File: config.mk
export PLATFORM = asap7
export DESIGN_NAME = punc_control
export DESIGN_NICKNAME = d
export VERILOG_FILES = /design/src/rtl/punc_control_pkg.sv /design/src/rtl/punc_decode.sv /design/src/rtl/punc_control.sv
export SDC_FILE = /design/constraint.sdc
export NUM_CORES = 1
export LEC_CHECK = 0
export BUFFER_PORTS_ARGS = -buffer_cell BUFx3_ASAP7_75t_R
export CAP_MARGIN = 10
export CORE_MARGIN = 1
export CORE_UTILIZATION = 40
export CORNER = BC
export DETAILED_ROUTE_END_ITERATION = 8
export PLACE_DENSITY = 0.74
export SYNTH_ARGS = -nofsm -noshare
export SYNTH_HDL_FRONTEND = slang
export SYNTH_HIERARCHICAL = 1
export SYNTH_MINIMUM_KEEP_SIZE = 0
export SYNTH_SLANG_ARGS = --single-unit
File: constraint.sdc
# times in ps, capacitances in fF
create_clock -name clk -period 130 [get_ports clk]
set_input_delay 0 -clock clk [delete_from_list [all_inputs] [get_ports clk]]
set_output_delay 0 -clock clk [all_outputs]
set_load 2 [all_outputs]
File: src/rtl/punc_control_pkg.sv
// Shared encodings for the PUnC control unit: FSM states, LC3 opcodes,
// datapath select/ALU codes and the bundled control vector.
package punc_control_pkg;

    typedef enum logic [2:0] {
        ST_FETCH    = 3'd0,
        ST_DECODE   = 3'd1,
        ST_EXECUTE  = 3'd2,
        ST_EXECUTE2 = 3'd3,
        ST_HALT     = 3'd4
    } state_t;

    localparam logic [3:0] OP_BR   = 4'b0000;
    localparam logic [3:0] OP_ADD  = 4'b0001;
    localparam logic [3:0] OP_LD   = 4'b0010;
    localparam logic [3:0] OP_ST   = 4'b0011;
    localparam logic [3:0] OP_JSR  = 4'b0100;
    localparam logic [3:0] OP_AND  = 4'b0101;
    localparam logic [3:0] OP_LDR  = 4'b0110;
    localparam logic [3:0] OP_STR  = 4'b0111;
    localparam logic [3:0] OP_RSV8 = 4'b1000;
    localparam logic [3:0] OP_NOT  = 4'b1001;
    localparam logic [3:0] OP_LDI  = 4'b1010;
    localparam logic [3:0] OP_STI  = 4'b1011;
    localparam logic [3:0] OP_JMP  = 4'b1100;
    localparam logic [3:0] OP_RSVD = 4'b1101;
    localparam logic [3:0] OP_LEA  = 4'b1110;
    localparam logic [3:0] OP_HALT = 4'b1111;

    localparam logic [1:0] MEM_W_ADDR_A       = 2'd0;
    localparam logic [1:0] MEM_W_ADDR_B       = 2'd1;
    localparam logic [1:0] MEM_W_ADDR_MEMDATA = 2'd2;
    localparam logic       MEM_W_DATA_RF      = 1'b0;

    localparam logic [1:0] MEM_R_ADDR_PC  = 2'd0;
    localparam logic [1:0] MEM_R_ADDR_A   = 2'd1;
    localparam logic [1:0] MEM_R_ADDR_B   = 2'd2;
    localparam logic [1:0] MEM_R_ADDR_LDI = 2'd3;

    localparam logic RF_R0_SEL_A = 1'b0;
    localparam logic RF_R0_SEL_B = 1'b1;
    localparam logic RF_R1_SEL_A = 1'b0;
    localparam logic RF_R1_SEL_B = 1'b1;

    // RF_W_DATA_A is the PC-relative address (LEA)
    localparam logic [1:0] RF_W_DATA_ALU = 2'd0;
    localparam logic [1:0] RF_W_DATA_MEM = 2'd1;
    localparam logic [1:0] RF_W_DATA_PC  = 2'd2;
    localparam logic [1:0] RF_W_DATA_A   = 2'd3;

    localparam logic RF_W_ADDR_A = 1'b0;
    localparam logic RF_W_ADDR_B = 1'b1;

    localparam logic [1:0] PC_LD_DATA_SEL_A = 2'd0;
    localparam logic [1:0] PC_LD_DATA_SEL_B = 2'd1;
    localparam logic [1:0] PC_LD_DATA_SEL_C = 2'd2;

    localparam logic [2:0] ALU_FN_ADD   = 3'd0;
    localparam logic [2:0] ALU_FN_ADD_I = 3'd1;
    localparam logic [2:0] ALU_FN_AND   = 3'd2;
    localparam logic [2:0] ALU_FN_AND_I = 3'd3;
    localparam logic [2:0] ALU_FN_NOT   = 3'd4;

    localparam logic COND_SEL_ALU = 1'b0;
    localparam logic COND_SEL_RF  = 1'b1;

    typedef struct packed {
        logic       mem_w_en;
        logic [1:0] mem_w_addr_sel;
        logic       mem_w_data_sel;
        logic [1:0] mem_r_addr_sel;
        logic       rf_w_en;
        logic       rf_r0_addr_sel;
        logic       rf_r1_addr_sel;
        logic [1:0] rf_w_data_sel;
        logic       rf_w_addr_sel;
        logic       ir_ld;
        logic       pc_ld;
        logic       pc_clr;
        logic       pc_inc;
        logic [1:0] pc_ld_data_sel;
        logic [2:0] alu_sel;
        logic       cond_ld;
        logic       cond_ld_data_sel;
        logic       ldi_reg_ld;
        logic       halted;
    } ctrl_t;

    localparam ctrl_t CTRL_IDLE = '0;

    function automatic logic [3:0] opcode(input logic [15:0] ir);
        return ir[15:12];
    endfunction

    function automatic logic br_taken(input logic [15:0] ir, input logic n,
                                      input logic z, input logic p);
        return (ir[11] & n) | (ir[10] & z) | (ir[9] & p);
    endfunction

endpackage

File: src/rtl/punc_decode.sv
// Combinational EXECUTE-state control vector for the current instruction.
module punc_decode
    import punc_control_pkg::*;
(
    input  logic [15:0] i_ir,
    input  logic        i_n,
    input  logic        i_z,
    input  logic        i_p,
    output ctrl_t       o_ctrl
);

    logic [3:0] w_op;
    logic       w_unused_ir;
    ctrl_t      w_ctrl;

    assign w_op        = opcode(i_ir);
    assign w_unused_ir = ^{i_ir[8:6], i_ir[4:0]};
    assign o_ctrl      = w_ctrl;

    // Per-opcode datapath controls for the EXECUTE cycle
    always_comb begin
        w_ctrl = CTRL_IDLE;
        case (w_op)
            OP_ADD, OP_AND: begin
                w_ctrl.rf_r0_addr_sel = RF_R0_SEL_A;
                if (i_ir[5]) begin
                    w_ctrl.alu_sel = (w_op == OP_ADD) ? ALU_FN_ADD_I : ALU_FN_AND_I;
                end else begin
                    w_ctrl.rf_r1_addr_sel = RF_R1_SEL_A;
                    w_ctrl.alu_sel = (w_op == OP_ADD) ? ALU_FN_ADD : ALU_FN_AND;
                end
                w_ctrl.rf_w_data_sel    = RF_W_DATA_ALU;
                w_ctrl.rf_w_addr_sel    = RF_W_ADDR_A;
                w_ctrl.rf_w_en          = 1'b1;
                w_ctrl.cond_ld          = 1'b1;
                w_ctrl.cond_ld_data_sel = COND_SEL_ALU;
            end
            OP_NOT: begin
                w_ctrl.rf_r0_addr_sel   = RF_R0_SEL_A;
                w_ctrl.alu_sel          = ALU_FN_NOT;
                w_ctrl.rf_w_data_sel    = RF_W_DATA_ALU;
                w_ctrl.rf_w_addr_sel    = RF_W_ADDR_A;
                w_ctrl.rf_w_en          = 1'b1;
                w_ctrl.cond_ld          = 1'b1;
                w_ctrl.cond_ld_data_sel = COND_SEL_ALU;
            end
            OP_BR: begin
                if (br_taken(i_ir, i_n, i_z, i_p)) begin
                    w_ctrl.pc_ld          = 1'b1;
                    w_ctrl.pc_ld_data_sel = PC_LD_DATA_SEL_A;
                end else begin
                    w_ctrl.pc_ld = 1'b0;
                end
            end
            OP_JMP: begin
                w_ctrl.rf_r0_addr_sel = RF_R0_SEL_A;
                w_ctrl.pc_ld          = 1'b1;
                w_ctrl.pc_ld_data_sel = PC_LD_DATA_SEL_B;
            end
            OP_JSR: begin
                // Link and jump commit on the same edge, both from the pre-edge PC
                w_ctrl.rf_w_data_sel = RF_W_DATA_PC;
                w_ctrl.rf_w_addr_sel = RF_W_ADDR_B;
                w_ctrl.rf_w_en       = 1'b1;
                w_ctrl.pc_ld         = 1'b1;
                if (i_ir[11]) begin
                    w_ctrl.pc_ld_data_sel = PC_LD_DATA_SEL_C;
                end else begin
                    w_ctrl.pc_ld_data_sel = PC_LD_DATA_SEL_B;
                    w_ctrl.rf_r0_addr_sel = RF_R0_SEL_A;
                end
            end
            OP_LD, OP_LDR: begin
                w_ctrl.mem_r_addr_sel   = (w_op == OP_LD) ? MEM_R_ADDR_A : MEM_R_ADDR_B;
                w_ctrl.rf_r0_addr_sel   = RF_R0_SEL_A;
                w_ctrl.rf_w_data_sel    = RF_W_DATA_MEM;
                w_ctrl.rf_w_addr_sel    = RF_W_ADDR_A;
                w_ctrl.rf_w_en          = 1'b1;
                w_ctrl.cond_ld          = 1'b1;
                w_ctrl.cond_ld_data_sel = COND_SEL_RF;
            end
            OP_LEA: begin
                w_ctrl.rf_w_data_sel    = RF_W_DATA_A;
                w_ctrl.rf_w_addr_sel    = RF_W_ADDR_A;
                w_ctrl.rf_w_en          = 1'b1;
                w_ctrl.cond_ld          = 1'b1;
                w_ctrl.cond_ld_data_sel = COND_SEL_RF;
            end
            OP_LDI: begin
                w_ctrl.mem_r_addr_sel = MEM_R_ADDR_A;
                w_ctrl.ldi_reg_ld     = 1'b1;
            end
            OP_ST: begin
                w_ctrl.rf_r0_addr_sel = RF_R0_SEL_B;
                w_ctrl.mem_w_data_sel = MEM_W_DATA_RF;
                w_ctrl.mem_w_addr_sel = MEM_W_ADDR_A;
                w_ctrl.mem_w_en       = 1'b1;
            end
            OP_STR: begin
                w_ctrl.rf_r0_addr_sel = RF_R0_SEL_B;
                w_ctrl.rf_r1_addr_sel = RF_R1_SEL_B;
                w_ctrl.mem_w_data_sel = MEM_W_DATA_RF;
                w_ctrl.mem_w_addr_sel = MEM_W_ADDR_B;
                w_ctrl.mem_w_en       = 1'b1;
            end
            OP_STI: begin
                // Pointer read is asynchronous, so the store finishes in one cycle
                w_ctrl.mem_r_addr_sel = MEM_R_ADDR_A;
                w_ctrl.rf_r0_addr_sel = RF_R0_SEL_B;
                w_ctrl.mem_w_addr_sel = MEM_W_ADDR_MEMDATA;
                w_ctrl.mem_w_data_sel = MEM_W_DATA_RF;
                w_ctrl.mem_w_en       = 1'b1;
            end
            default: w_ctrl = CTRL_IDLE;
        endcase
    end

endmodule

File: src/rtl/punc_control.sv
// PUnC control FSM: FETCH -> DECODE -> EXECUTE (-> EXECUTE2 for LDI) or HALT,
// with Moore outputs decoded from the state register and ir.
module punc_control
    import punc_control_pkg::*;
(
    input  logic        clk,
    input  logic        rst,
    input  logic [15:0] ir,
    input  logic        n,
    input  logic        z,
    input  logic        p,
    output logic        mem_w_en,
    output logic [1:0]  mem_w_addr_sel,
    output logic        mem_w_data_sel,
    output logic [1:0]  mem_r_addr_sel,
    output logic        rf_w_en,
    output logic        rf_r0_addr_sel,
    output logic        rf_r1_addr_sel,
    output logic [1:0]  rf_w_data_sel,
    output logic        rf_w_addr_sel,
    output logic        ir_ld,
    output logic        pc_ld,
    output logic        pc_clr,
    output logic        pc_inc,
    output logic [1:0]  pc_ld_data_sel,
    output logic [2:0]  alu_sel,
    output logic        cond_ld,
    output logic        cond_ld_data_sel,
    output logic        ldi_reg_ld,
    output logic        halted
);

    state_t     r_state;
    ctrl_t      w_exec_ctrl;
    ctrl_t      w_ctrl;
    logic [3:0] w_op;

    assign w_op = opcode(ir);

    punc_decode u_decode (
        .i_ir   (ir),
        .i_n    (n),
        .i_z    (z),
        .i_p    (p),
        .o_ctrl (w_exec_ctrl)
    );

    // State sequencing; reset abandons whatever instruction is in flight
    always_ff @(posedge clk) begin
        if (rst) begin
            r_state <= ST_FETCH;
        end else begin
            case (r_state)
                ST_FETCH:    r_state <= ST_DECODE;
                ST_DECODE:   r_state <= ST_EXECUTE;
                ST_EXECUTE: begin
                    if (w_op == OP_LDI) begin
                        r_state <= ST_EXECUTE2;
                    end else if (w_op == OP_HALT) begin
                        r_state <= ST_HALT;
                    end else begin
                        r_state <= ST_FETCH;
                    end
                end
                ST_EXECUTE2: r_state <= ST_FETCH;
                ST_HALT:     r_state <= ST_HALT;
                default:     r_state <= ST_FETCH;
            endcase
        end
    end

    // Output decode; rst overrides the state so no write can land during reset
    always_comb begin
        w_ctrl = CTRL_IDLE;
        if (rst) begin
            w_ctrl.pc_clr = 1'b1;
        end else begin
            case (r_state)
                ST_FETCH: begin
                    w_ctrl.mem_r_addr_sel = MEM_R_ADDR_PC;
                    w_ctrl.ir_ld          = 1'b1;
                    w_ctrl.pc_inc         = 1'b1;
                end
                ST_DECODE:  w_ctrl = CTRL_IDLE;
                ST_EXECUTE: w_ctrl = w_exec_ctrl;
                ST_EXECUTE2: begin
                    w_ctrl.mem_r_addr_sel   = MEM_R_ADDR_LDI;
                    w_ctrl.rf_w_data_sel    = RF_W_DATA_MEM;
                    w_ctrl.rf_w_addr_sel    = RF_W_ADDR_A;
                    w_ctrl.rf_w_en          = 1'b1;
                    w_ctrl.cond_ld          = 1'b1;
                    w_ctrl.cond_ld_data_sel = COND_SEL_RF;
                end
                ST_HALT: w_ctrl.halted = 1'b1;
                default: w_ctrl = CTRL_IDLE;
            endcase
        end
    end

    assign mem_w_en         = w_ctrl.mem_w_en;
    assign mem_w_addr_sel   = w_ctrl.mem_w_addr_sel;
    assign mem_w_data_sel   = w_ctrl.mem_w_data_sel;
    assign mem_r_addr_sel   = w_ctrl.mem_r_addr_sel;
    assign rf_w_en          = w_ctrl.rf_w_en;
    assign rf_r0_addr_sel   = w_ctrl.rf_r0_addr_sel;
    assign rf_r1_addr_sel   = w_ctrl.rf_r1_addr_sel;
    assign rf_w_data_sel    = w_ctrl.rf_w_data_sel;
    assign rf_w_addr_sel    = w_ctrl.rf_w_addr_sel;
    assign ir_ld            = w_ctrl.ir_ld;
    assign pc_ld            = w_ctrl.pc_ld;
    assign pc_clr           = w_ctrl.pc_clr;
    assign pc_inc           = w_ctrl.pc_inc;
    assign pc_ld_data_sel   = w_ctrl.pc_ld_data_sel;
    assign alu_sel          = w_ctrl.alu_sel;
    assign cond_ld          = w_ctrl.cond_ld;
    assign cond_ld_data_sel = w_ctrl.cond_ld_data_sel;
    assign ldi_reg_ld       = w_ctrl.ldi_reg_ld;
    assign halted           = w_ctrl.halted;

endmodule

File: asap7_excerpts/config.mk
# Excerpt of asap7/config.mk
# A value set with ?= is a default, which the design's own settings replace.
export DONT_USE_CELLS          = *x1p*_ASAP7* *xp*_ASAP7*
export DONT_USE_CELLS          += SDF* ICG*
export IO_PLACER_H             ?= M4
export IO_PLACER_V             ?= M5
export MIN_ROUTING_LAYER       ?= M2
export MIN_CLK_ROUTING_LAYER   ?= M4
export MAX_ROUTING_LAYER       ?= M7
File: asap7_excerpts/tech.lef
# Excerpt of asap7/lef/asap7_tech_1x_201209.lef
LAYER M1
  TYPE ROUTING ;
  DIRECTION VERTICAL ;
  PITCH 0.036 ;
  WIDTH 0.018 ;
END M1
LAYER M2
  TYPE ROUTING ;
  DIRECTION HORIZONTAL ;
  WIDTH 0.018 ;
  PITCH 0.045 0.036 ;
END M2
LAYER M3
  TYPE ROUTING ;
  DIRECTION VERTICAL ;
  PITCH 0.036 ;
  WIDTH 0.018 ;
END M3
LAYER M4
  TYPE ROUTING ;
  DIRECTION HORIZONTAL ;
  PITCH 0.048 ;
  WIDTH 0.024 ;
END M4
LAYER M5
  TYPE ROUTING ;
  DIRECTION VERTICAL ;
  PITCH 0.048 ;
  WIDTH 0.024 ;
END M5
LAYER M6
  TYPE ROUTING ;
  DIRECTION HORIZONTAL ;
  PITCH 0.064 ;
  WIDTH 0.032 ;
END M6
LAYER M7
  TYPE ROUTING ;
  DIRECTION VERTICAL ;
  PITCH 0.064 ;
  WIDTH 0.032 ;
  TYPE ROUTING ;
  DIRECTION VERTICAL ;
END M7
# Excerpt of asap7/lef/asap7sc7p5t_28_R_1x_220121a.lef
SITE asap7sc7p5t
  CLASS CORE ;
  SIZE 0.054 BY 0.270 ;
END asap7sc7p5t
File: asap7_excerpts/setRC.tcl
# Excerpt of asap7/setRC.tcl
# Resistance in kohm and capacitance in fF, per um of wire. Final timing uses extracted values instead.
set_layer_rc -layer M2 -resistance 4.62311E-02 -capacitance 1.84542E-01
set_layer_rc -layer M3 -resistance 3.63251E-02 -capacitance 1.53955E-01
set_layer_rc -layer M4 -resistance 2.03083E-02 -capacitance 1.89434E-01
set_layer_rc -layer M5 -resistance 1.93005E-02 -capacitance 1.71593E-01
set_layer_rc -layer M6 -resistance 1.18619E-02 -capacitance 1.76146E-01
set_layer_rc -layer M7 -resistance 1.25311E-02 -capacitance 1.47030E-01
set_wire_rc -signal -resistance 3.23151E-02 -capacitance 1.73323E-01
set_wire_rc -clock -resistance 5.13971E-02 -capacitance 1.44549E-01
File: asap7_excerpts/cells.lib
/* An excerpt, not the whole library; the values are those that the flow read. It holds, for a
   selection of cell families, the type with the most total area after synthesis of the first run.
   Some cells of the worst setup path after synthesis of the first run are included. Some of that
   path's arcs have their delay table, in full. All files have the units and conditions of the
   first. Everything else is left out. */
/* asap7/lib/NLDM/asap7sc7p5t_AO_RVT_FF_nldm_211120.lib.gz */
library (asap7sc7p5t_AO_RVT_FF_nldm_211120) {
  delay_model : table_lookup;
  capacitive_load_unit (1,ff);
  leakage_power_unit : "1pW";
  time_unit : "1ps";
  voltage_unit : "1V";
  input_threshold_pct_fall : 50;
  input_threshold_pct_rise : 50;
  nom_temperature : 0;
  nom_voltage : 0.77;
  output_threshold_pct_fall : 50;
  output_threshold_pct_rise : 50;
  slew_lower_threshold_pct_fall : 10;
  slew_lower_threshold_pct_rise : 10;
  slew_upper_threshold_pct_fall : 90;
  slew_upper_threshold_pct_rise : 90;
  operating_conditions (PVT_0P77V_0C) {
    process : 1;
    temperature : 0;
    voltage : 0.77;
  }
  cell (AO21x1_ASAP7_75t_R) {
    area : 0.08748;
    leakage_power () {
      value : 82.0151;
    }
    pin (Y) {
      direction : output;
      function : "(A1 * A2) + (B)";
    }
    pin (A1) {
      direction : input;
      capacitance : 0.620008;
      rise_capacitance : 0.620008;
      fall_capacitance : 0.611597;
    }
    pin (A2) {
      direction : input;
      capacitance : 0.634173;
      rise_capacitance : 0.634173;
      fall_capacitance : 0.634001;
    }
    pin (B) {
      direction : input;
      capacitance : 0.634463;
      rise_capacitance : 0.626818;
      fall_capacitance : 0.634463;
    }
  }
}
/* asap7/lib/NLDM/asap7sc7p5t_INVBUF_RVT_FF_nldm_220122.lib.gz */
library (asap7sc7p5t_INVBUF_RVT_FF_nldm_211120) {
  lu_table_template (delay_template_7x7_x1) {
    variable_1 : input_net_transition;
    variable_2 : total_output_net_capacitance;
  }
  cell (BUFx12f_ASAP7_75t_R) {
    area : 0.26244;
    pin (Y) {
      direction : output;
      function : "A";
      timing () {
        related_pin : "A";
        timing_sense : positive_unate;
        timing_type : combinational;
        cell_rise (delay_template_7x7_x1) {
          index_1 ("5, 10, 20, 40, 80, 160, 320");
          index_2 ("5.76, 11.52, 23.04, 46.08, 92.16, 184.32, 368.64");
          values ( \
            "11.7695, 13.6289, 16.8438, 22.693, 33.9706, 56.3319, 100.961", \
            "13.2901, 15.1454, 18.3575, 24.2125, 35.4957, 57.8589, 102.44", \
            "15.7783, 17.655, 20.8807, 26.7487, 38.0435, 60.4112, 105.031", \
            "19.1883, 21.0962, 24.3763, 30.2871, 41.639, 64.019, 108.627", \
            "23.5832, 25.5927, 28.9187, 34.8112, 46.1412, 68.6625, 113.301", \
            "29.0419, 31.2327, 34.75, 40.7354, 52.1633, 74.497, 118.995", \
            "35.1259, 37.5945, 41.4923, 47.8605, 59.261, 81.5759, 126.105" \
          );
        }
      }
    }
    pin (A) {
      direction : input;
      capacitance : 2.60175;
      rise_capacitance : 2.60175;
      fall_capacitance : 2.59691;
    }
  }
  cell (BUFx2_ASAP7_75t_R) {
    area : 0.0729;
    leakage_power () {
      value : 86.9786;
    }
    pin (Y) {
      direction : output;
      function : "A";
    }
    pin (A) {
      direction : input;
      capacitance : 0.577042;
      rise_capacitance : 0.577042;
      fall_capacitance : 0.576706;
    }
  }
  cell (INVx3_ASAP7_75t_R) {
    area : 0.0729;
    pin (Y) {
      direction : output;
      function : "!A";
      timing () {
        related_pin : "A";
        timing_sense : negative_unate;
        timing_type : combinational;
        cell_rise (delay_template_7x7_x1) {
          index_1 ("5, 10, 20, 40, 80, 160, 320");
          index_2 ("1.44, 2.88, 5.76, 11.52, 23.04, 46.08, 92.16");
          values ( \
            "4.33433, 5.65107, 8.23892, 13.3623, 23.5217, 43.7981, 84.3737", \
            "5.52383, 7.24391, 9.95335, 15.153, 25.1597, 45.4934, 86.1484", \
            "7.22276, 9.47072, 13.0249, 18.538, 28.7518, 48.9035, 89.4119", \
            "9.57215, 12.661, 17.4437, 24.6843, 35.7871, 55.9873, 96.3347", \
            "12.9264, 17.0005, 23.4641, 32.9358, 47.7739, 70.1984, 110.854", \
            "17.9092, 23.2924, 31.8372, 44.9038, 64.3855, 94.2093, 139.247", \
            "25.3584, 32.4478, 43.6872, 61.1956, 87.5443, 127.245, 186.824" \
          );
        }
      }
    }
    pin (A) {
      direction : input;
      capacitance : 1.95945;
      rise_capacitance : 1.95867;
      fall_capacitance : 1.95945;
    }
  }
}
/* asap7/lib/NLDM/asap7sc7p5t_OA_RVT_FF_nldm_211120.lib.gz */
library (asap7sc7p5t_OA_RVT_FF_nldm_211120) {
  cell (OA21x2_ASAP7_75t_R) {
    area : 0.10206;
    leakage_power () {
      value : 118.393;
    }
    pin (Y) {
      direction : output;
      function : "(A1 * B) + (A2 * B)";
    }
    pin (A1) {
      direction : input;
      capacitance : 0.618357;
      rise_capacitance : 0.61012;
      fall_capacitance : 0.618357;
    }
    pin (A2) {
      direction : input;
      capacitance : 0.64849;
      rise_capacitance : 0.64849;
      fall_capacitance : 0.648421;
    }
    pin (B) {
      direction : input;
      capacitance : 0.636321;
      rise_capacitance : 0.636321;
      fall_capacitance : 0.629252;
    }
  }
}
/* asap7/lib/NLDM/asap7sc7p5t_SIMPLE_RVT_FF_nldm_211120.lib.gz */
library (asap7sc7p5t_SIMPLE_RVT_FF_nldm_250407) {
  cell (AND2x4_ASAP7_75t_R) {
    area : 0.1458;
    cell_leakage_power : 182.783;
    leakage_power () {
      value : 182.783;
    }
    pin (Y) {
      direction : output;
      function : "(A * B)";
    }
    pin (A) {
      direction : input;
      capacitance : 1.12829;
      rise_capacitance : 1.12829;
      fall_capacitance : 1.10568;
    }
    pin (B) {
      direction : input;
      capacitance : 1.0873;
      rise_capacitance : 1.08537;
      fall_capacitance : 1.0873;
    }
  }
}
/* asap7/lib/NLDM/asap7sc7p5t_SEQ_RVT_FF_nldm_220123.lib */
library (asap7sc7p5t_SEQ_RVT_FF_nldm_220123) {
  cell (DFFHQNx1_ASAP7_75t_R) {
    area : 0.2916;
    leakage_power () {
      value : 150.698;
    }
    pin (QN) {
      direction : output;
      function : "IQN";
    }
    pin (CLK) {
      direction : input;
      capacitance : 0.52201;
      rise_capacitance : 0.517449;
      fall_capacitance : 0.52201;
    }
    pin (D) {
      direction : input;
      capacitance : 0.62135;
      rise_capacitance : 0.62135;
      fall_capacitance : 0.619256;
    }
    ff (IQN,IQNN) {
      clocked_on : "CLK";
      next_state : "!D";
    }
  }
}
* The excerpt's cells in the synthesized netlist of the first run
** Cells by type
- AND2x4 :: count 10, area 1.458 um2
- OA21x2 :: count 9, area 0.919 um2
- DFFHQNx1 :: count 3, area 0.875 um2
- BUFx2 :: count 8, area 0.583 um2
- AO21x1 :: count 4, area 0.350 um2
- BUFx12f :: count 1, area 0.262 um2
- INVx3 :: count 1, area 0.073 um2
- other types (17) :: count 60, area 5.511 um2
- all cells :: count 96, area 10.031 um2

* Cell delays on the worst setup path before layout of the first run
Ideal clock, no wire load.
** Launch
- Path kind :: flip-flop to output port
- Launch clock arrival :: 0.0 ps
** Arc by arc
- DFFHQNx1 :: arc CLK to QN, edges rise to fall, input transition 0.0 ps, load capacitance 4.24 fF, cell delay 44.2 ps
- INVx3 :: arc A to Y, edges fall to rise, input transition 31.1 ps, load capacitance 4.32 fF, cell delay 13.4 ps
- AND4x2 :: arc A to Y, edges rise to rise, input transition 16.2 ps, load capacitance 6.10 fF, cell delay 35.8 ps
- BUFx12f :: arc A to Y, edges rise to rise, input transition 26.2 ps, load capacitance 10.85 fF, cell delay 18.5 ps
- AND2x4 :: arc B to Y, edges rise to rise, input transition 10.5 ps, load capacitance 2.00 fF, cell delay 14.9 ps
** At the end point
- Data arrival time :: 126.7 ps
- Data required time :: 130.0 ps
- Path slack :: 3.3 ps

==> results_dict.tcl, run 1 <==
set metrics [dict create \
    routedWlPerCell_um 1.23 \
    crit_chain "INVx3 -> AND4x2 -> BUFx6f -> AND2x2 -> BUFx3" \
    yosysUniqueCellTypes 24 \
    placed_cell_area_um2 13.9 \
    cts_buffers 3 \
    num_io_pins 46 \
    hold_depth 3 \
    hp-class "input port to register" \
    wl_m4_um 17 \
    ctsHoldBuffers 0 \
    design_area_um2 15.3 \
    multi_input_area_um2 7.46 \
    synth_top_cell_by_area "AND2x4" \
    fin_crit_sh_pct 116 \
    grt_max_degree 15 \
    worstMarginPinSlew_ps 29.4 \
    final_max_slew_viol_count 0 \
    grt_pass1_wl_um 343 \
    routedLengthm2_um 78 \
    ant_nets 0 \
    maxCapViolCount 0 \
    start_util_pct 41.5 \
    synth_warnings 33 \
    drtPass1Iterations 2 \
    seq_area_frac_synth_pct 8.72 \
    layout-drive-gt1-share_pct 70.1 \
    yosys-top-cells-count "13 x AND3x1, 10 x AND2x4, 9 x AND2x2, 9 x OA21x2" \
    synth_flop_cell "DFFHQNx1" \
    pwr-share-comb_pct 50.9 \
    dp_hpwl_um 174 \
    clock_path_buffers 2 \
    grt_pass1_vias 876 \
    largest_register_ffs 3 \
    path_clk_slew_ps 7 \
    gp_congestion 0.479 \
    violations "negative setup slack" \
    drt-initial-drc-count 15 \
    dieWidth_um 7.01 \
    worst_setup_path_start_kind "register" \
    p_leak_uw 0.0127 \
    p_sw_uw 65.2 \
    die_y_um 7.01 \
    htreeDepth 1 \
    p_per_area_nw_per_um2 13100 \
    fin_util_pct 63.4 \
    rsz0062_at_grt "yes" \
    critPathTopFamily "simple AND/OR/NAND/NOR gates" \
    fp.coreArea_um2 24.1 \
    dp_cells 166 \
    cts.sinks 3 \
    port_buffers 36 \
    cts_tree "built" \
    yosysMostFrequentCell "AND3x1" \
    slowest_delay_ps 41 \
    die-area_um2 49.1 \
    status "finished, violations left" \
    path_depth 5 \
    relSlewSlack_pct 90.8 \
    top_regs "r_state x3" \
    grtUsageTotal_pct 5.17 \
    drc 0 \
    hold_violations 0 \
    max_freq_mhz 6640 \
    syn_area_um2 10.0 \
    synth-seq-cells 3 \
    crit_path_top_delay_cell "DFFHQNx1" \
    wl_m3_um 106 \
    p_seq_share_pct 19.7 \
    clock_skew_ps 0.845 \
    grt_overflow 0 \
    area_growth_pct 52.6 \
    synth_top_area_share_pct 14.5 \
    r2r_cells 5 \
    fp-row-count 18 \
    worst_slack_ps -20.5 \
    routed_wl_um 212 \
    swShare_pct 32.6 \
    vdd_drop_max_mv 4.44 \
    critical_path_class "register to output pin" \
    critPathArrivalTime_ps 151 \
    vias 882 \
    avgViaCountPerCell 5.10 \
    syn_area_per_cell_um2 0.104 \
    finalCriticalPeriod_ps 151 \
    end_kind "output pin" \
    required_ps 130 \
    cts_root_buffer "BUFx2" \
    clk_latency_ps 25 \
    p_int_uw 135 \
    critPathBufInv 3 \
    n_fill_cell 151 \
    yosys-top-cells-area "AND2x4 15%, AND3x1 11%, OA21x2 9.2%" \
    setup_viol 22 \
    worst-path-max-fanout 6 \
    hold_slack_ps 10.4 \
    final_cells 173 \
    async_flop_share_pct 0 \
    fin_nets 159 \
    antenna_cells 0 \
    clockPowerShare_pct 29.4 \
    synthCells 96 \
    top_register "r_state" \
    ff_latch_area_um2 0.875 \
]
area by class of cell:
class	count	share of cell area [%]
tie	5	1.43
inverter	10	3.14
timing repair buffer	47	32.2
tap	36	6.86
multi-input combinational	68	48.8
sequential	3	5.71
clock buffer	4	1.90
through the flow:
stage | TNS [ps] | setup WS (ps) | total power (uW)
6_report | -364 | -20.5 | 200
5_1_grt | -441 | -24.4 | 206
4_1_cts | -350 | -21.5 | 198
3_5_place_dp | 0 | 5.42 | 137
3_3_place_gp | 0 | 6.56 | 136
2_1_floorplan | 0 | 3.26 | 111
cells by family (layout without fill, tap and decap cells):
kind of cell / after synthesis / after routing / synth area share [%]
XOR/XNOR: 3 / 3 / 4.80
other: 1 / 5 / 0.436
flip-flops: 3 / 3 / 8.72
AND/OR/NAND/NOR: 45 / 45 / 46.2
AO/OA/AOI/OAI: 20 / 20 / 21.1
buffers and inverters: 24 / 61 / 18.8
power by group through the flow:
stage	logic, uW	clock network (uW)	registers (uW)
3_5_place_dp	97.0	0	40.1
4_1_cts	100	59.0	39.4
5_1_grt	106	61.1	39.4
6_report	102	58.7	39.4
3_3_place_gp	95.9	0	40.1
2_1_floorplan	70.4	0	41.0
placed cells by master, fill, tap and decap left out, drive strengths merged:
| master | n |
|---|---|
| AO221 | 1 |
| NAND2 | 3 |
| XNOR2 | 1 |
| AND2 | 19 |
| DFFHQN | 3 |
| OA21 | 9 |
| TIELO | 5 |
| OA211 | 6 |
| NOR2 | 3 |
| AO21 | 4 |
| INV | 10 |
| BUF | 51 |
| OR2 | 1 |
| AND4 | 5 |
| XOR2 | 2 |
| AND3 | 14 |
worst register-to-register path: cells and delay by family (launching register included):
family | cells | stage delay (ps)
DFF | 1 | 41
buffers and inverters | 3 | 40
and+or+nand+nor | 1 | 18
AOI/OAI and AO/OA | 1 | 15
path summary, 6_finish.rpt:
| kind | end | slack (ps) | start |
|---|---|---|---|
| worst max register to register | r_state[2] | 7 | r_state[1] |
| worst min register to register | r_state[0] | 67 | r_state[1] |
| worst min-delay path | r_state[1] | 10 | ir[15] |
| worst max-delay path | alu_sel[1] | -21 | r_state[1] |
metal layers:
layer	track usage, %	up-vias	share of wire (%)
M7	0	-	0
M4	2.02	20	8.0
M6	0	0	0
M5	2.15	0	4.7
M1	-	391	-
M2	10.8	424	37
M3	10.3	47	50
what timing repair did:
action                     4_1_cts  5_1_grt
setup endpoints to repair       23       23
setup buffers                    2        1
pin swaps                        0        5
resized for setup                6       23
gates cloned                     0        1
Power figures use the tool's default switching activity.
==> run 2: changes to the inputs <==
CORE_UTILIZATION = 45   (was 40)
PLACE_DENSITY = 0.82   (was 0.74)
SKIP_CTS_REPAIR_TIMING = 1   (was unset)
SLEW_MARGIN = 40   (was unset)
==> run 2 against run 1 <==
Effect of this change: largest cell class unchanged; power is 0.71% higher; non-clock buffer count down 2; maximum frequency down 0.73%; clock power about the same; the run still ends with negative setup slack unresolved; clock-buffer cell count unchanged; worst setup slack worse by 1.1 ps; clock skew about the same; global-route usage is 0.72 points higher.
==> results_dict.tcl, run 2 (synthesized netlist as in run 1, its figures left out) <==
set metrics [dict create \
    antenna_cells 0 \
    p_leak_uw 0.0134 \
    routedWlPerCell_um 1.40 \
    grt_overflow 0 \
    hold_depth 3 \
    drt-initial-drc-count 8 \
    grtUsageTotal_pct 5.89 \
    worstMarginPinSlew_ps 29.6 \
    worst_slack_ps -21.6 \
    start_util_pct 47.1 \
    htreeDepth 1 \
    largest_register_ffs 3 \
    cts.sinks 3 \
    r2r_cells 4 \
    setup_viol 23 \
    grt_max_degree 17 \
    clock_skew_ps 0.892 \
    violations "negative setup slack" \
    maxCapViolCount 0 \
    fin_nets 157 \
    num_io_pins 46 \
    relSlewSlack_pct 90.8 \
    cts_root_buffer "BUFx2" \
    final_max_slew_viol_count 0 \
    ant_nets 0 \
    grt_pass1_vias 886 \
    clock_path_buffers 2 \
    ff_latch_area_um2 0.875 \
    routed_wl_um 236 \
    fp-row-count 17 \
    top_regs "r_state x3" \
    die-area_um2 45.2 \
    status "finished, violations left" \
    final_cells 169 \
    dp_cells 162 \
    dieWidth_um 6.72 \
    fin_util_pct 73.2 \
    worst_setup_path_start_kind "register" \
    clk_latency_ps 25 \
    n_fill_cell 129 \
    r2r_end "r_state[1]" \
    top_register "r_state" \
    avgViaCountPerCell 5.60 \
    finalCriticalPeriod_ps 152 \
    final_common_cell "BUFx3" \
    critPathArrivalTime_ps 152 \
    r2r-start "r_state[1]" \
    vias 946 \
    cts_buffers 3 \
    grt_pass1_wl_um 349 \
    max_freq_mhz 6600 \
    min_to "r_state[1]" \
    dp_hpwl_um 180 \
    drc 0 \
    path_clk_slew_ps 7 \
    tns_ps -395 \
    hold_slack_ps 11.3 \
    drtPass1Iterations 3 \
    critical_path_class "register to output pin" \
    area_growth_pct 55.5 \
    hp-start "ir[15]" \
    rsz0062_at_grt "yes" \
    layout-drive-gt1-share_pct 69.6 \
    worst-path-max-fanout 8 \
    hold_violations 0 \
    gp_congestion 0.482 \
    fin_crit_sh_pct 117 \
    p_per_area_nw_per_um2 12900 \
    power_uw 201 \
    final_cell_mix "26 x BUFx3, 19 x BUFx6f, 15 x AND2x4, 12 x AND3x1, 9 x OA21x2" \
    port_buffers 36 \
    vdd_drop_max_mv 3.80 \
    hp-class "input port to register" \
    cts_tree "built" \
    fp.coreArea_um2 21.3 \
    multi_input_area_um2 7.70 \
    end_kind "output pin" \
    die_y_um 6.72 \
    r2r_slack_ps 8 \
    required_ps 130 \
]
-- run 2: changes by cell type in the layout (fill, tap and decap cells not counted) --
cell	previous run	this run
AND2x4	11	15
BUFx6f	14	19
AND2x2	8	4
BUFx3	33	26
-- run 2: area by class of cell --
cell class	count	area share [%]
tie cells	5	1.40
clock buffers	4	1.87
repair buffers	45	32.3
multi-input cells	68	49.3
well taps	34	6.36
inverters	10	3.08
flip-flops and latches	3	5.61
-- run 2: where the power goes --
part           leakage (uW)  switching, uW  internal (uW)
combinational        0.0127           46.8           56.4
clock              0.000174           18.3           40.1
sequential         0.000485           1.67           37.9
-- run 2: worst max-delay path by stage --
stage | to | slack (ps) | from | cells after the start
2_1_floorplan | mem_w_addr_sel[0] | 3 | r_state[1] | 4
3_3_place_gp | mem_w_en | 6 | r_state[1] | 5
3_5_place_dp | mem_w_en | 5 | r_state[1] | 5
4_1_cts | mem_w_en | -23 | r_state[1] | 5
5_1_grt | mem_w_en | -25 | r_state[1] | 5
6_report | mem_w_en | -22 | r_state[1] | 5
-- run 2: layer usage --
metal / wire length (um) / track usage, %
M2: 76 / 11.5
M4: 18 / 2.04
M6: 0 / 0
M5: 13 / 2.59
M7: 0 / 0
M3: 128 / 12.4
-- run 2: metrics by stage --
step	cell area (um^2)	worst slack, ps
finish	15.6	-21.6
global route	15.6	-25.2
CTS	13.9	-22.8
detailed placement	13.6	4.74
global placement	13.6	5.61
floorplan	10.2	3.26
-- run 2: critical path, stage by stage (launching register included) --
cell and delay (ps):
DFFHQNx1 42, INVx3 9, AND4x2 29, BUFx6f 18, AND2x4 15, BUFx6f 11
==> run 3: changes to the inputs <==
--- a/config.mk
+++ b/config.mk
@@ -6,7 +6,6 @@
 export NUM_CORES = 1
 export LEC_CHECK = 0
-export BUFFER_PORTS_ARGS = -buffer_cell BUFx3_ASAP7_75t_R
+export BUFFER_PORTS_ARGS = -buffer_cell BUFx2_ASAP7_75t_R
 export CAP_MARGIN = 10
-export CORE_MARGIN = 1
 export CORE_UTILIZATION = 45
 export CORNER = BC
==> constraint.sdc (replaced) <==
# times in ps, capacitances in fF
create_clock -name clk -period 130 [get_ports clk]
set_input_delay 39 -clock clk [delete_from_list [all_inputs] [get_ports clk]]
set_output_delay 39 -clock clk [all_outputs]
set_load 2 [all_outputs]
==> run 3 against run 2 <==
Effect of this change: the flow still finishes with violations (negative setup slack); combinational power up 14%; critical path depth did not move; clock power rose by 1%; sequential share of layout area shrank 0.46 points; register-to-register slack worse by 3 ps; flip-flop and latch count is the same; first-iteration DRC count increased by 110%; critical endpoint is now pc_ld_data_sel[1]; largest cell class unchanged; largest power group unchanged; highest routed layer unchanged.
==> results_dict.tcl, run 3 (synthesized netlist as in run 1, its figures left out) <==
set metrics [dict create \
    fin_util_pct 79.8 \
    clock_path_buffers 2 \
    critPathArrivalTime_ps 153 \
    htreeDepth 1 \
    start_util_pct 47.1 \
    die-area_um2 45.2 \
    critical_path_class "register to output pin" \
    port_buffers 36 \
    vias 1006 \
    r2r_slack_ps 5 \
    worst_setup_path_start_kind "register" \
    vdd_drop_max_mv 7.27 \
    final_common_cell "BUFx3" \
    final_cells 181 \
    cts_tree "built" \
    p_per_area_nw_per_um2 12700 \
    drt-initial-drc-count 17 \
    hold_slack_ps 45.9 \
    antenna_cells 0 \
    avgViaCountPerCell 5.56 \
    fp-row-count 17 \
    p_leak_uw 0.0147 \
    r2r_cells 5 \
    hold_violations 0 \
    top_register "r_state" \
    grt_pass1_wl_um 356 \
    grtUsageTotal_pct 6.18 \
    num_io_pins 46 \
    placed_cell_area_um2 14.1 \
    largest_register_ffs 3 \
    clk_latency_ps 25 \
    cts_root_buffer "BUFx2" \
    drc 0 \
    drtPass1Iterations 2 \
    rsz0062_at_grt "yes" \
    grt_pass1_vias 908 \
    routed_wl_um 257 \
    final_max_slew_viol_count 0 \
    worstMarginPinSlew_ps 25.2 \
    area_growth_pct 69.5 \
    dp_hpwl_um 190 \
    layout-drive-gt1-share_pct 75.5 \
    min_to "r_state[1]" \
    fin_nets 169 \
    path_clk_slew_ps 7 \
    hold_depth 4 \
    grt_overflow 0 \
    grt_max_degree 17 \
    hp-start "ir[12]" \
    r2r-start "r_state[2]" \
    setup_viol 23 \
    design_area_um2 17.0 \
    cts_buffers 3 \
    routedWlPerCell_um 1.42 \
    top_regs "r_state x3" \
    power_uw 216 \
    maxCapViolCount 0 \
    die_y_um 6.72 \
    clock_skew_ps 0.745 \
    final_cell_mix "24 x BUFx3, 20 x BUFx6f, 17 x AND2x4, 15 x BUFx2, 12 x AND3x1" \
    relSlewSlack_pct 92.1 \
    dieWidth_um 6.72 \
    worst-path-max-fanout 8 \
    hp-class "input port to register" \
    violations "negative setup slack" \
    dp_cells 172 \
    fin_crit_sh_pct 148 \
    ant_nets 0 \
    end_kind "output pin" \
    max_freq_mhz 5200 \
    required_ps 91 \
    cts.sinks 3 \
    worst_slack_ps -62.1 \
    status "finished, violations left" \
    fp.coreArea_um2 21.3 \
    finalCriticalPeriod_ps 192 \
    gp_congestion 0.474 \
    r2r_end "r_state[2]" \
]
run 3: cell count changes in the layout (fill, tap and decap cells not counted), sizes merged:
cell	delta
BUF	+12
run 3: how the worst max path moves through the flow:
stage | startpoint | endpoint | slack (ps) | cells past startpoint
CTS | r_state[1] | mem_w_en | -64 | 5
global route | r_state[1] | pc_ld_data_sel[1] | -66 | 5
floorplan | r_state[1] | mem_w_addr_sel[0] | -36 | 4
finish | r_state[1] | pc_ld_data_sel[1] | -62 | 5
detailed placement | ir[14] | rf_w_en | -56 | 6
global placement | ir[14] | rf_w_en | -55 | 6
run 3: cell type report:
class,count,area [um^2]
flip-flops and latches,3,0.875
tie cells,5,0.219
fillers,109,4.32
inverters,10,0.554
multi-input cells,68,7.87
well taps,34,0.991
repair buffers,57,6.20
clock buffers,4,0.292
run 3: metrics by stage:
| step | setup TNS, ps | setup slack, ps |
|---|---|---|
| after floorplan | -560 | -35.7 |
| after global placement | -1088 | -54.9 |
| after detailed placement | -1110 | -55.8 |
| after CTS | -1335 | -64.3 |
| after global routing | -1384 | -66.2 |
| final | -1287 | -62.1 |
run 3: critical path, stage by stage, from the launching register on:
cell and delay, ps:
DFFHQNx1 41, INVx3 9, AND4x2 29, BUFx6f 18
AND2x4 15, BUFx6f 11
run 3: metal layers:
layer  track usage, %  share of wire (%)  vias to the layer above  routed length, um
M7                  0                  0                        -                  0
M6                  0                  0                        0                  0
M1                  -                  -                      411                  -
M5               2.59                4.3                        0                 11
M4               2.43                9.3                       21                 24
M3               13.6                 53                       56                135
M2               11.3                 33                      518                 86
run 3: where the power goes:
part / switching, uW / internal [uW] / leakage [uW]
logic: 51.1 / 65.8 / 0.0140
clock network: 19.1 / 40.1 / 0.000174
registers: 1.50 / 37.9 / 0.000485
total: 71.7 / 144 / 0.0147
